<file path="config.mk">
export PLATFORM = ihp-sg13g2
export DESIGN_NAME = fetch_unit
export DESIGN_NICKNAME = d
export VERILOG_FILES = /design/src/rtl/proc_pkg.sv /design/src/rtl/fetch_pc.sv /design/src/rtl/fetch_unit.sv
export SDC_FILE = /design/constraint.sdc
export NUM_CORES = 1
export LEC_CHECK = 0
export BUFFER_PORTS_ARGS = -buffer_cell sg13g2_buf_2
export CAP_MARGIN = 10
export CORE_MARGIN = 20
export CORE_UTILIZATION = 50
export CTS_CLUSTER_SIZE = 8
export DETAILED_ROUTE_END_ITERATION = 8
export GPL_TIMING_DRIVEN = 0
export PLACE_DENSITY_LB_ADDON = 0.05
export SLEW_MARGIN = 20
export SYNTH_ARGS = -nofsm -noshare
export SYNTH_HDL_FRONTEND = slang
export SYNTH_SLANG_ARGS = --single-unit
</file>
<file path="constraint.sdc">
create_clock -name clk -period 1.38 [get_ports clk]
set_input_delay 0 -clock clk [delete_from_list [all_inputs] [get_ports clk]]
set_output_delay 0 -clock clk [all_outputs]
set_load 0.1 [all_outputs]
</file>
<file path="src/rtl/proc_pkg.sv">
// Shared widths, instruction field layout and fetch state encoding for the processor front end.
// The instruction word is an opcode field stacked on an address-sized operand field.
package proc_pkg;

  localparam int unsigned OPERAND_LSB = 0;
  localparam int unsigned OPERAND_MSB = 15;
  localparam int unsigned OPC_LSB     = OPERAND_MSB + 1;
  localparam int unsigned OPC_MSB     = 20;

  localparam int unsigned ROM_WIDTH  = OPC_MSB + 1;
  localparam int unsigned ADDR_WIDTH = OPERAND_MSB - OPERAND_LSB + 1;
  localparam int unsigned RESET_PC   = 0;

  typedef enum logic {
    FETCH = 1'b0,
    HALT  = 1'b1
  } fetch_state_e;

endpackage

</file>
<file path="src/rtl/fetch_pc.sv">
// Program counter for the fetch stage: increments on each instruction load,
// wraps modulo 2^ADDR_WIDTH, holds on stall/halt and jumps on redirect.
module fetch_pc
  import proc_pkg::*;
#(
  parameter int unsigned           ADDR_WIDTH = proc_pkg::ADDR_WIDTH,
  parameter logic [ADDR_WIDTH-1:0] RESET_PC   = '0
) (
  input  logic                  clk,
  input  logic                  rst,
  input  logic                  fetch_en,
  input  logic                  instr_valid,
  input  logic                  instr_ready,
  input  logic                  redirect,
  input  logic [ADDR_WIDTH-1:0] redirect_addr,
  output logic                  load,
  output logic [ADDR_WIDTH-1:0] pc
);

  // A redirect cycle never loads: the word at the old pc is wrong-path.
  assign load = fetch_en && (!instr_valid || instr_ready) && !redirect;

  // NOTE: state registers use non-blocking assignments so every flop samples
  // pre-edge values; blocking here would create order-dependent simulation.
  always_ff @(posedge clk) begin
    if (rst) begin
      pc <= RESET_PC;
    end else if (redirect) begin
      pc <= redirect_addr;
    end else if (load) begin
      pc <= pc + ADDR_WIDTH'(1);
    end
  end

endmodule

</file>
<file path="src/rtl/fetch_unit.sv">
// Instruction fetch stage: drives the asynchronous ROM from the PC, registers the
// returned word into the instruction register and hands it to the decoder via valid/ready.
module fetch_unit
  import proc_pkg::*;
#(
  parameter int unsigned           ROM_WIDTH  = proc_pkg::ROM_WIDTH,
  parameter int unsigned           ADDR_WIDTH = proc_pkg::ADDR_WIDTH,
  parameter logic [ADDR_WIDTH-1:0] RESET_PC   = ADDR_WIDTH'(proc_pkg::RESET_PC)
) (
  input  logic                  clk,
  input  logic                  rst,
  output logic [ADDR_WIDTH-1:0] rom_addr,
  input  logic [ROM_WIDTH-1:0]  rom_data,
  output logic [ROM_WIDTH-1:0]  instr,
  output logic [ADDR_WIDTH-1:0] instr_pc,
  output logic                  instr_valid,
  input  logic                  instr_ready,
  input  logic                  redirect,
  input  logic [ADDR_WIDTH-1:0] redirect_addr,
  input  logic                  halt_req,
  output logic                  halted
);

  fetch_state_e          state;
  fetch_state_e          state_next;
  logic                  load;
  logic [ADDR_WIDTH-1:0] pc;

  fetch_pc #(
    .ADDR_WIDTH (ADDR_WIDTH),
    .RESET_PC   (RESET_PC)
  ) u_fetch_pc (
    .clk           (clk),
    .rst           (rst),
    .fetch_en      (state == FETCH),
    .instr_valid   (instr_valid),
    .instr_ready   (instr_ready),
    .redirect      (redirect),
    .redirect_addr (redirect_addr),
    .load          (load),
    .pc            (pc)
  );

  assign rom_addr = pc;
  assign halted   = (state == HALT);

  // NOTE: the default assignment first guarantees state_next is written on
  // every path, so no latch is inferred.
  always_comb begin
    state_next = state;
    if (redirect) begin
      state_next = FETCH;
    end else if (halt_req) begin
      state_next = HALT;
    end
  end

  always_ff @(posedge clk) begin
    if (rst) begin
      state <= FETCH;
    end else begin
      state <= state_next;
    end
  end

  // Redirect flushes the output even if the decoder is consuming it this cycle.
  always_ff @(posedge clk) begin
    if (rst) begin
      instr       <= '0;
      instr_pc    <= '0;
      instr_valid <= 1'b0;
    end else if (redirect) begin
      instr_valid <= 1'b0;
    end else if (load) begin
      instr       <= rom_data;
      instr_pc    <= pc;
      instr_valid <= 1'b1;
    end else if (instr_valid && instr_ready) begin
      instr_valid <= 1'b0;
    end
  end

endmodule
</file>
==> impl_metrics.ini, run 1 <==
[cells_and_area]
final_nets = 565
fillers = 446
final_util = 0.776
diodes = 0
drive_gt1_frac = 0.269
area_delta_synth_final_pct = 45.8

[drt]
wl_metal4_um = 301
wirelength_um = 12500
vias_per_cell = 5.14
postRouteAntennaNets = 0
dr_wl_metal3_um = 5240
wl_per_cell_um = 23.7
first_pass_iters = 4
drc = 0
vias = 2716
drt_iter0_markers = 115
wl_metal2_um = 6980

[floorplanning]
core_mm2 = 0.00943
die_y_um = 140
nWellTaps = 0
dieArea_mm2 = 0.0197
die_w_um = 140
fp-row-count = 25
num_io_pins = 97
start_util = 0.532

[pwr]
power.clock.fraction = 0.174
power_density_mw_per_mm2 = 506
p_comb_frac = 0.202
switching_share = 0.244
p_switching_uw = 903
power.internal_mw = 2.80
p_seq_frac = 0.624
peakVddDrop_mv = 6.47
power_leakage_nw = 177

[global_route]
grt_pass1_vias = 2845
grt_use_metal3 = 0.130
grt.busiest_layer = Metal2
grt_max_degree = 9
grt_pass1_wl_um = 19000
grt-ovfl-total = 0
grt_usage = 0.0867
metal2_usage = 0.229
antenna_found_initial = 0
use_metal4 = 0.000239

[setup_path]
critPathArrivalTime_ns = 1.44
path_max_fanout = 8
crit_required_ns = 1.51
max_stage_delay_ns = 0.19
crit_type = reg -> reg
timing.critical_path.mode_cell = buf_2
cp-end-kind = register
cp-start-kind = register
crit_slowest_cell = dfrbpq_1
crit_path_cell_trace = buf_4 > buf_2 > nand2b_2 > nor3_2 > buf_8 > buf_2 > nand4_1 > and4_1

[timing]
min_period_over_period = 0.955
fin_tns_setup_ns = 0
skew_ns = 0.0104
min_period_ns = 1.32
setup_viol = 0
hold_violations = 0
finalMaxSlewViolations = 0
worst_slew_pin_slew_ns = 0.260
fmax_mhz = 759
relSlewSlack = 0.896
rsz0062_at_grt = false
drv_fanout = 0

[worst_hold_path]
hold_class = in -> reg

[logic_synthesis]
synth_flop_cell = dfrbpq_1
synth_area_mm2 = 0.00502
synth_area_per_cell_um2 = 16.7
synth_cells = 301
ys_types = 32
synth_seq_cells = 55
yosysSeqAreaShare = 0.537
ys_warn_count = 1

[status]
run_status = finished clean

[clock_tree]
cts_tree = done
cts-root-buf = buf_4
cts_inserted_buffers = 9
h-tree-depth = 3
worstSkewPairLatency_ns = 0.24
clockBufferDepth = 2
cts_sinks = 55
clk_pin_slew_ns = 0.06

[place]
port_buffers = 96
dpl.hpwl_um = 9080
gp_congestion = 0.517

[run]
maxCapViolations = 0
[registers in the layout, summed over array words and instances, names as in the netlist]
| name | flops |
|---|---|
| instr_pc | 16 |
| halted | 1 |
| instr | 21 |
| instr_valid | 1 |
| u_fetch_pc.pc | 16 |
[path summary, 6_finish.rpt]
kind	startpoint	end	slack, ns	cells after the start
setup / recovery	halted	u_fetch_pc.pc[11]	0.06	8
hold / removal	rst	instr_valid	0.04	3
hold reg to reg	instr_pc[3]	instr_pc[3]	0.31	2
setup reg to reg	halted	u_fetch_pc.pc[11]	0.06	8
[per-layer routing]
metal / share of wire / vias up
Metal5: 0 / -
Metal4: 0.024 / 0
Metal3: 0.42 / 58
Metal2: 0.56 / 1204
Metal1: - / 1454
[critical path, delay by kind of cell (launching register included)]
kind	cells	cell delay (ns)
and+or+nand+nor	4	0.56
buffers and inverters	4	0.45
DFF	1	0.19
[per-stage QoR]
step	std cells	total power, mW	hold WS (ns)	setup WS [ns]	instance area [um2]
after floorplan	355	2.82	0.106	0.0694	5420
after global placement	451	2.98	0.170	0.226	6290
after detailed placement	472	3.01	0.176	-0.149	6440
after CTS	527	3.70	0.0205	0.00363	7260
after global routing	528	3.81	0.0348	0.0116	7320
final	528	3.71	0.0412	0.0617	7320
[synth_stat cells (3+ instances only)]
master,instances,area [um2]
nor2_1,13,94.3
nor4_2,3,65.3
or2_1,3,27.2
a21oi_1,44,399
nand2b_1,41,372
buf_1,8,58.1
a21oi_2,5,72.6
nor4_1,5,54.4
dfrbpq_1,55,2690
nand2_1,43,312
nor3_1,3,27.2
nand4_1,7,76.2
inv_1,11,59.9
buf_2,9,81.6
xnor2_1,5,72.6
and4_1,6,87.1
o21ai_1,11,99.8
and2_1,5,45.4
nor2b_1,3,27.2
[logic make-up (layout without fill, tap and decap cells)]
kind of cell,count (synthesis),count (layout),share of synthesized area
and+or+nand+nor,141,141,0.260
AOI/OAI and AO/OA,66,66,0.129
DFF,55,55,0.537
buffers and inverters,32,205,0.0549
xor gates and xnor gates,5,5,0.0145
other,1,55,0.00145
muxes,1,1,0.00361
[timing repair]
action                                  in CTS  in global routing
pin swaps                                    1                  1
endpoints found under the hold margin       37                  0
setup buffers                                1                  1
hold buffers                                38                  0
endpoints found under the setup margin      33                 31
gates resized for setup                      8                  9
[power groups by stage]
stage | clock network, mW | registers [mW] | logic, mW
global route | 0.707 | 2.32 | 0.792
global placement | 0 | 2.34 | 0.641
detailed placement | 0 | 2.34 | 0.664
finish | 0.645 | 2.31 | 0.750
floorplan | 0 | 2.64 | 0.186
CTS | 0.660 | 2.31 | 0.734
[area by class of cell]
| cell class | count | area, um2 | share of cell area |
|---|---|---|---|
| sequential | 55 | 2700 | 0.369 |
| multi-input combinational | 213 | 2050 | 0.280 |
| timing repair buffer | 157 | 1720 | 0.234 |
| tie | 55 | 399 | 0.0545 |
| buffer | 21 | 216 | 0.0295 |
| clock buffer | 15 | 174 | 0.0238 |
| inverter | 11 | 59.9 | 0.00818 |
| clock inverter | 1 | 5.44 | 0.000743 |
[cells in the final DEF, fill, tap and decap left out, types with 4 or more instances in the layout]
cell | synthesis | routed
a21oi_1 | 44 | 44
a21oi_2 | 5 | 5
and2_1 | 5 | 5
and4_1 | 6 | 6
buf_1 | 8 | 28
buf_2 | 9 | 108
buf_4 | 2 | 16
dfrbpq_1 | 55 | 51
dfrbpq_2 | 0 | 4
dlygate4sd3_1 | 0 | 38
inv_1 | 11 | 12
nand2_1 | 43 | 43
nand2b_1 | 41 | 40
nand4_1 | 7 | 7
nor2_1 | 13 | 13
nor4_1 | 5 | 5
o21ai_1 | 11 | 11
tiehi | 1 | 55
xnor2_1 | 5 | 5
Note: power is estimated with default switching activity, not from simulation.
==> run 2, diff against run 1 <==
==> constraint.sdc (replaced) <==
create_clock -name clk -period 1.6 [get_ports clk]
set_input_delay 0 -clock clk [delete_from_list [all_inputs] [get_ports clk]]
set_output_delay 0 -clock clk [all_outputs]
set_load 0.1 [all_outputs]
==> run 2 against run 1 <==
Against the previous run:
- critical path depth did not move
- sequential cell count did not move
- total power fell by 16%
- first-iteration DRC count rose by 17%
- worst hold slack improved by 0.017 ns
- critical path type unchanged
- largest power group unchanged
- highest routed layer is now Metal5
==> impl_metrics.ini, run 2 (synthesized netlist as in run 1, its figures left out) <==
[place]
post-place-ws_ns = 0.0815
port_buffers = 96
gp_congestion = 0.528
dpl.hpwl_um = 9390

[pwr]
peakVddDrop_mv = 10.1
power_leakage_nw = 186
power_density_mw_per_mm2 = 433

[setup_path]
timing.critical_path.mode_cell = buf_1
crit_type = reg -> reg
critPathArrivalTime_ns = 1.61
crit_required_ns = 1.72
cp-end-kind = register
crit_slowest_cell = buf_1
path_max_fanout = 8
crit_path_cell_trace = buf_4 > buf_1 > nand2b_1 > nor3_2 > buf_8 > buf_1 > nand4_1 > and4_1
cp-start-kind = register
max_stage_delay_ns = 0.20

[timing]
finalMaxSlewViolations = 0
hold_violations = 0
min_period_over_period = 0.931
setup_viol = 0
rsz0062_at_grt = false
fin_ws_ns = 0.111
whs_ns = 0.0586
fmax_mhz = 671
min_period_ns = 1.49
drv_fanout = 0
skew_ns = 0.00650
fin_tns_setup_ns = 0
worst_slew_pin_slew_ns = 0.269
relSlewSlack = 0.893

[drt]
vias = 2719
drt_iter0_markers = 135
first_pass_iters = 4
wl_per_cell_um = 23.8
vias_per_cell = 5.21
drc = 0
wirelength_um = 12400
postRouteAntennaNets = 0

[worst_hold_path]
hold_class = in -> reg

[run]
maxCapViolations = 0

[floorplanning]
start_util = 0.532
die_y_um = 140
die_w_um = 140
dieArea_mm2 = 0.0197
nWellTaps = 0
core_mm2 = 0.00943
num_io_pins = 97
fp-row-count = 25

[cells_and_area]
area_delta_synth_final_pct = 43.6
diodes = 0
ff_latch_area_mm2 = 0.00269
reg_top3 = instr (21), instr_pc (16), u_fetch_pc.pc (16)
layout_common_cells = buf_2, dfrbpq_1, tiehi
regMostFlops = instr
layout_commonest_cell = buf_2
multi_input_area_mm2 = 0.00204
fillers = 429
largest_register_ffs = 21
drive_gt1_frac = 0.249
final_nets = 565

[clock_tree]
h-tree-depth = 3
cts_inserted_buffers = 9
cts_tree = done
worstSkewPairLatency_ns = 0.23
clk_pin_slew_ns = 0.05
cts-root-buf = buf_4
cts_sinks = 55
clockBufferDepth = 2

[global_route]
antenna_found_initial = 0
grt_usage = 0.0865
grt_max_degree = 9
grt-ovfl-total = 0
grt_pass1_wl_um = 18900
grt_pass1_vias = 2784

[status]
run_status = finished clean
run 2: cell types whose count changed in the layout (fill, tap and decap cells not counted):
cell and delta:
buf_1 +1, buf_2 -1, buf_4 -5, buf_8 -1
dfrbpq_1 +4, dfrbpq_2 -4, nand2b_1 +1, nand2b_2 -1
run 2: per-stage QoR:
stage               area, um2  power (mW)  std cells   util
floorplan                5410        2.43        355      -
global placement         6280        2.57        451  0.666
detailed placement       6440        2.59        472  0.682
CTS                      7190        3.14        520  0.762
global route             7210        3.23        522  0.764
finish                   7210        3.12        522  0.764
run 2: final timing paths:
kind,from,depth (start not counted),slack [ns],endpoint
worst min register to register,instr[19],2,0.31,instr[19]
worst min-delay path,redirect_addr[14],4,0.06,u_fetch_pc.pc[14]
worst max-delay path,halted,8,0.11,u_fetch_pc.pc[11]
worst max register to register,halted,8,0.11,u_fetch_pc.pc[11]
run 2: cell type report:
class	count	area share
clock buffer	9	0.0181
multi-input combinational	213	0.283
clock inverter	1	0.000755
inverter	11	0.00830
tie	55	0.0554
buffer	21	0.0299
timing repair buffer	157	0.230
sequential	55	0.374
run 2: worst max-delay path, delay by kind of cell (launching register included):
family,cells,cell delay (ns)
AND/OR/NAND/NOR,4,0.63
buffers and inverters,4,0.57
flip-flops,1,0.19
run 2: metal layers:
metal / wire length (um) / GRT usage
Metal2: 6920 / 0.234
Metal3: 5140 / 0.126
Metal4: 304 / 0
Metal5: 29 / 0
run 2: timing repair:
| action | CTS | global route |
|---|---|---|
| hold buffers | 38 | 0 |
| resized for setup | 0 | 2 |
| setup buffers | 0 | 2 |
| setup endpoints to repair | 0 | 27 |
| hold endpoints to repair | 37 | 0 |
run 2: report_power, final:
part	total, mW	internal, mW	switching, mW
clock network	0.497	0.210	0.287
logic	0.634	0.209	0.425
registers	1.99	1.95	0.0470
==> run 3, diff against run 2 <==
==> constraint.sdc (replaced) <==
create_clock -name clk -period 1.8 [get_ports clk]
set_input_delay 0 -clock clk [delete_from_list [all_inputs] [get_ports clk]]
set_output_delay 0 -clock clk [all_outputs]
set_load 0.1 [all_outputs]
==> run 3 against run 2 <==
Against the previous run:
- global-route usage did not move
- critical endpoint is now instr[14]
- highest routed layer unchanged
- critical path type unchanged
- worst hold slack got worse by 0.0014 ns
- via count shrank 0.18%
- worst setup slack gained 0.16 ns
- sequential share of layout area up 0.094 points
==> impl_metrics.ini, run 3 (synthesized netlist as in run 1, its figures left out) <==
[status]
run_status = finished clean

[floorplanning]
die_y_um = 140
core_mm2 = 0.00943
fp-row-count = 25
dieArea_mm2 = 0.0197
start_util = 0.532
die_w_um = 140
nWellTaps = 0
num_io_pins = 97

[clock_tree]
clk_pin_slew_ns = 0.05
h-tree-depth = 3
cts-root-buf = buf_4
cts_inserted_buffers = 9
cts_sinks = 55
cts_tree = done
clockBufferDepth = 2
worstSkewPairLatency_ns = 0.23

[drt]
vias_per_cell = 5.22
postRouteAntennaNets = 0
wirelength_um = 12400
drc = 0
first_pass_iters = 4
vias = 2714
drt_iter0_markers = 117
wl_per_cell_um = 23.8

[cells_and_area]
diodes = 0
regMostFlops = instr
fin_cells = 520
drive_gt1_frac = 0.246
area_delta_synth_final_pct = 43.3
reg_top3 = instr (21), instr_pc (16), u_fetch_pc.pc (16)
final_nets = 563
largest_register_ffs = 21
layout_common_cells = buf_2, dfrbpq_1, tiehi
layout_commonest_cell = buf_2

[setup_path]
cp-start-kind = register
r2r_cells = 10
crit_path_cell_trace = nor2b_1 > buf_2 > buf_1 > nor3_2 > buf_2 > buf_1 > buf_2 > buf_1 > nand2b_1 > a21oi_1
path_max_fanout = 8
crit_type = reg -> reg
crit_required_ns = 1.89
cp.depth = 10
critPathArrivalTime_ns = 1.63
cp-end-kind = register
crit_slowest_cell = dfrbpq_1
cp_top_family = buffers and inverters
critPathBufInv = 6
max_stage_delay_ns = 0.19

[global_route]
grt_pass1_wl_um = 18900
grt_pass1_vias = 2784
grt_max_degree = 9
antenna_found_initial = 0
grt-ovfl-total = 0
grt_usage = 0.0865

[run]
maxCapViolations = 0

[timing]
min_period_ns = 1.53
fmax_mhz = 653
min_period_over_period = 0.851
skew_ns = 0.00428
worst_slew_pin_slew_ns = 0.263
finalMaxSlewViolations = 0
setup_viol = 0
hold_violations = 0
relSlewSlack = 0.895
rsz0062_at_grt = false
drv_fanout = 0
fin_tns_setup_ns = 0

[place]
gp_congestion = 0.528
place_inst = 472
port_buffers = 96
dpl.hpwl_um = 9390

[pwr]
power_leakage_nw = 187
peakVddDrop_mv = 8.94
power_density_mw_per_mm2 = 386

[worst_hold_path]
hold_class = in -> reg
hold_depth = 4
run 3: changes by cell type in the layout (fill, tap and decap cells not counted):
| cell | before | now |
|---|---|---|
| buf_2 | 107 | 105 |
run 3: worst paths after layout:
kind                                         from  slack, ns                end
worst max-delay path                  instr_valid       0.27          instr[14]
worst min register to register          instr[19]       0.31          instr[19]
worst max register to register        instr_valid       0.27          instr[14]
worst min-delay path            redirect_addr[14]       0.06  u_fetch_pc.pc[14]
run 3: cell type report:
| cell class | instances | area (um2) |
|---|---|---|
| Buffer | 21 | 216 |
| Clock buffer | 9 | 131 |
| Clock inverter | 1 | 5.44 |
| Fill cell | 426 | 2240 |
| Inverter | 11 | 59.9 |
| Multi-Input combinational cell | 213 | 2040 |
| Sequential cell | 55 | 2690 |
| Tie cell | 55 | 399 |
| Timing Repair Buffer | 155 | 1640 |
run 3: tightest hold or removal path, delay by kind of cell:
| kind | cells | cell delay, ns |
|---|---|---|
| buf+inv | 1 | 0.05 |
| simple gates | 2 | 0.12 |
| compound gates | 1 | 0.05 |
run 3: per-stage QoR:
stage	worst slack [ns]	util	area, um2	power [mW]	hold slack (ns)
floorplan	0.392	-	5410	2.16	0.106
global placement	0.583	0.666	6280	2.28	0.169
detailed placement	0.281	0.682	6440	2.30	0.173
CTS	0.256	0.762	7190	2.79	0.0437
global route	0.112	0.762	7190	2.87	0.0390
finish	0.268	0.762	7190	2.77	0.0572
run 3: where the power goes:
part | total, mW | switching [mW] | internal, mW
Sequential | 1.77 | 0.0412 | 1.73
Clock | 0.439 | 0.253 | 0.186
Combinational | 0.563 | 0.378 | 0.185
run 3: repair_timing:
action                                  CTS  global route
endpoints found under the setup margin    0             0
hold buffers                             38             0
hold endpoints to repair                 37             0
resized for setup                         0             0
setup buffers                             0             0
run 3: per-layer routing:
metal | GRT usage | part of all wire | up-vias | routed length [um]
Metal1 | - | - | 1450 | -
Metal2 | 0.234 | 0.56 | 1217 | 6880
Metal3 | 0.126 | 0.42 | 45 | 5170
Metal4 | 0 | 0.025 | 2 | 309
Metal5 | 0 | 0.0024 | - | 30
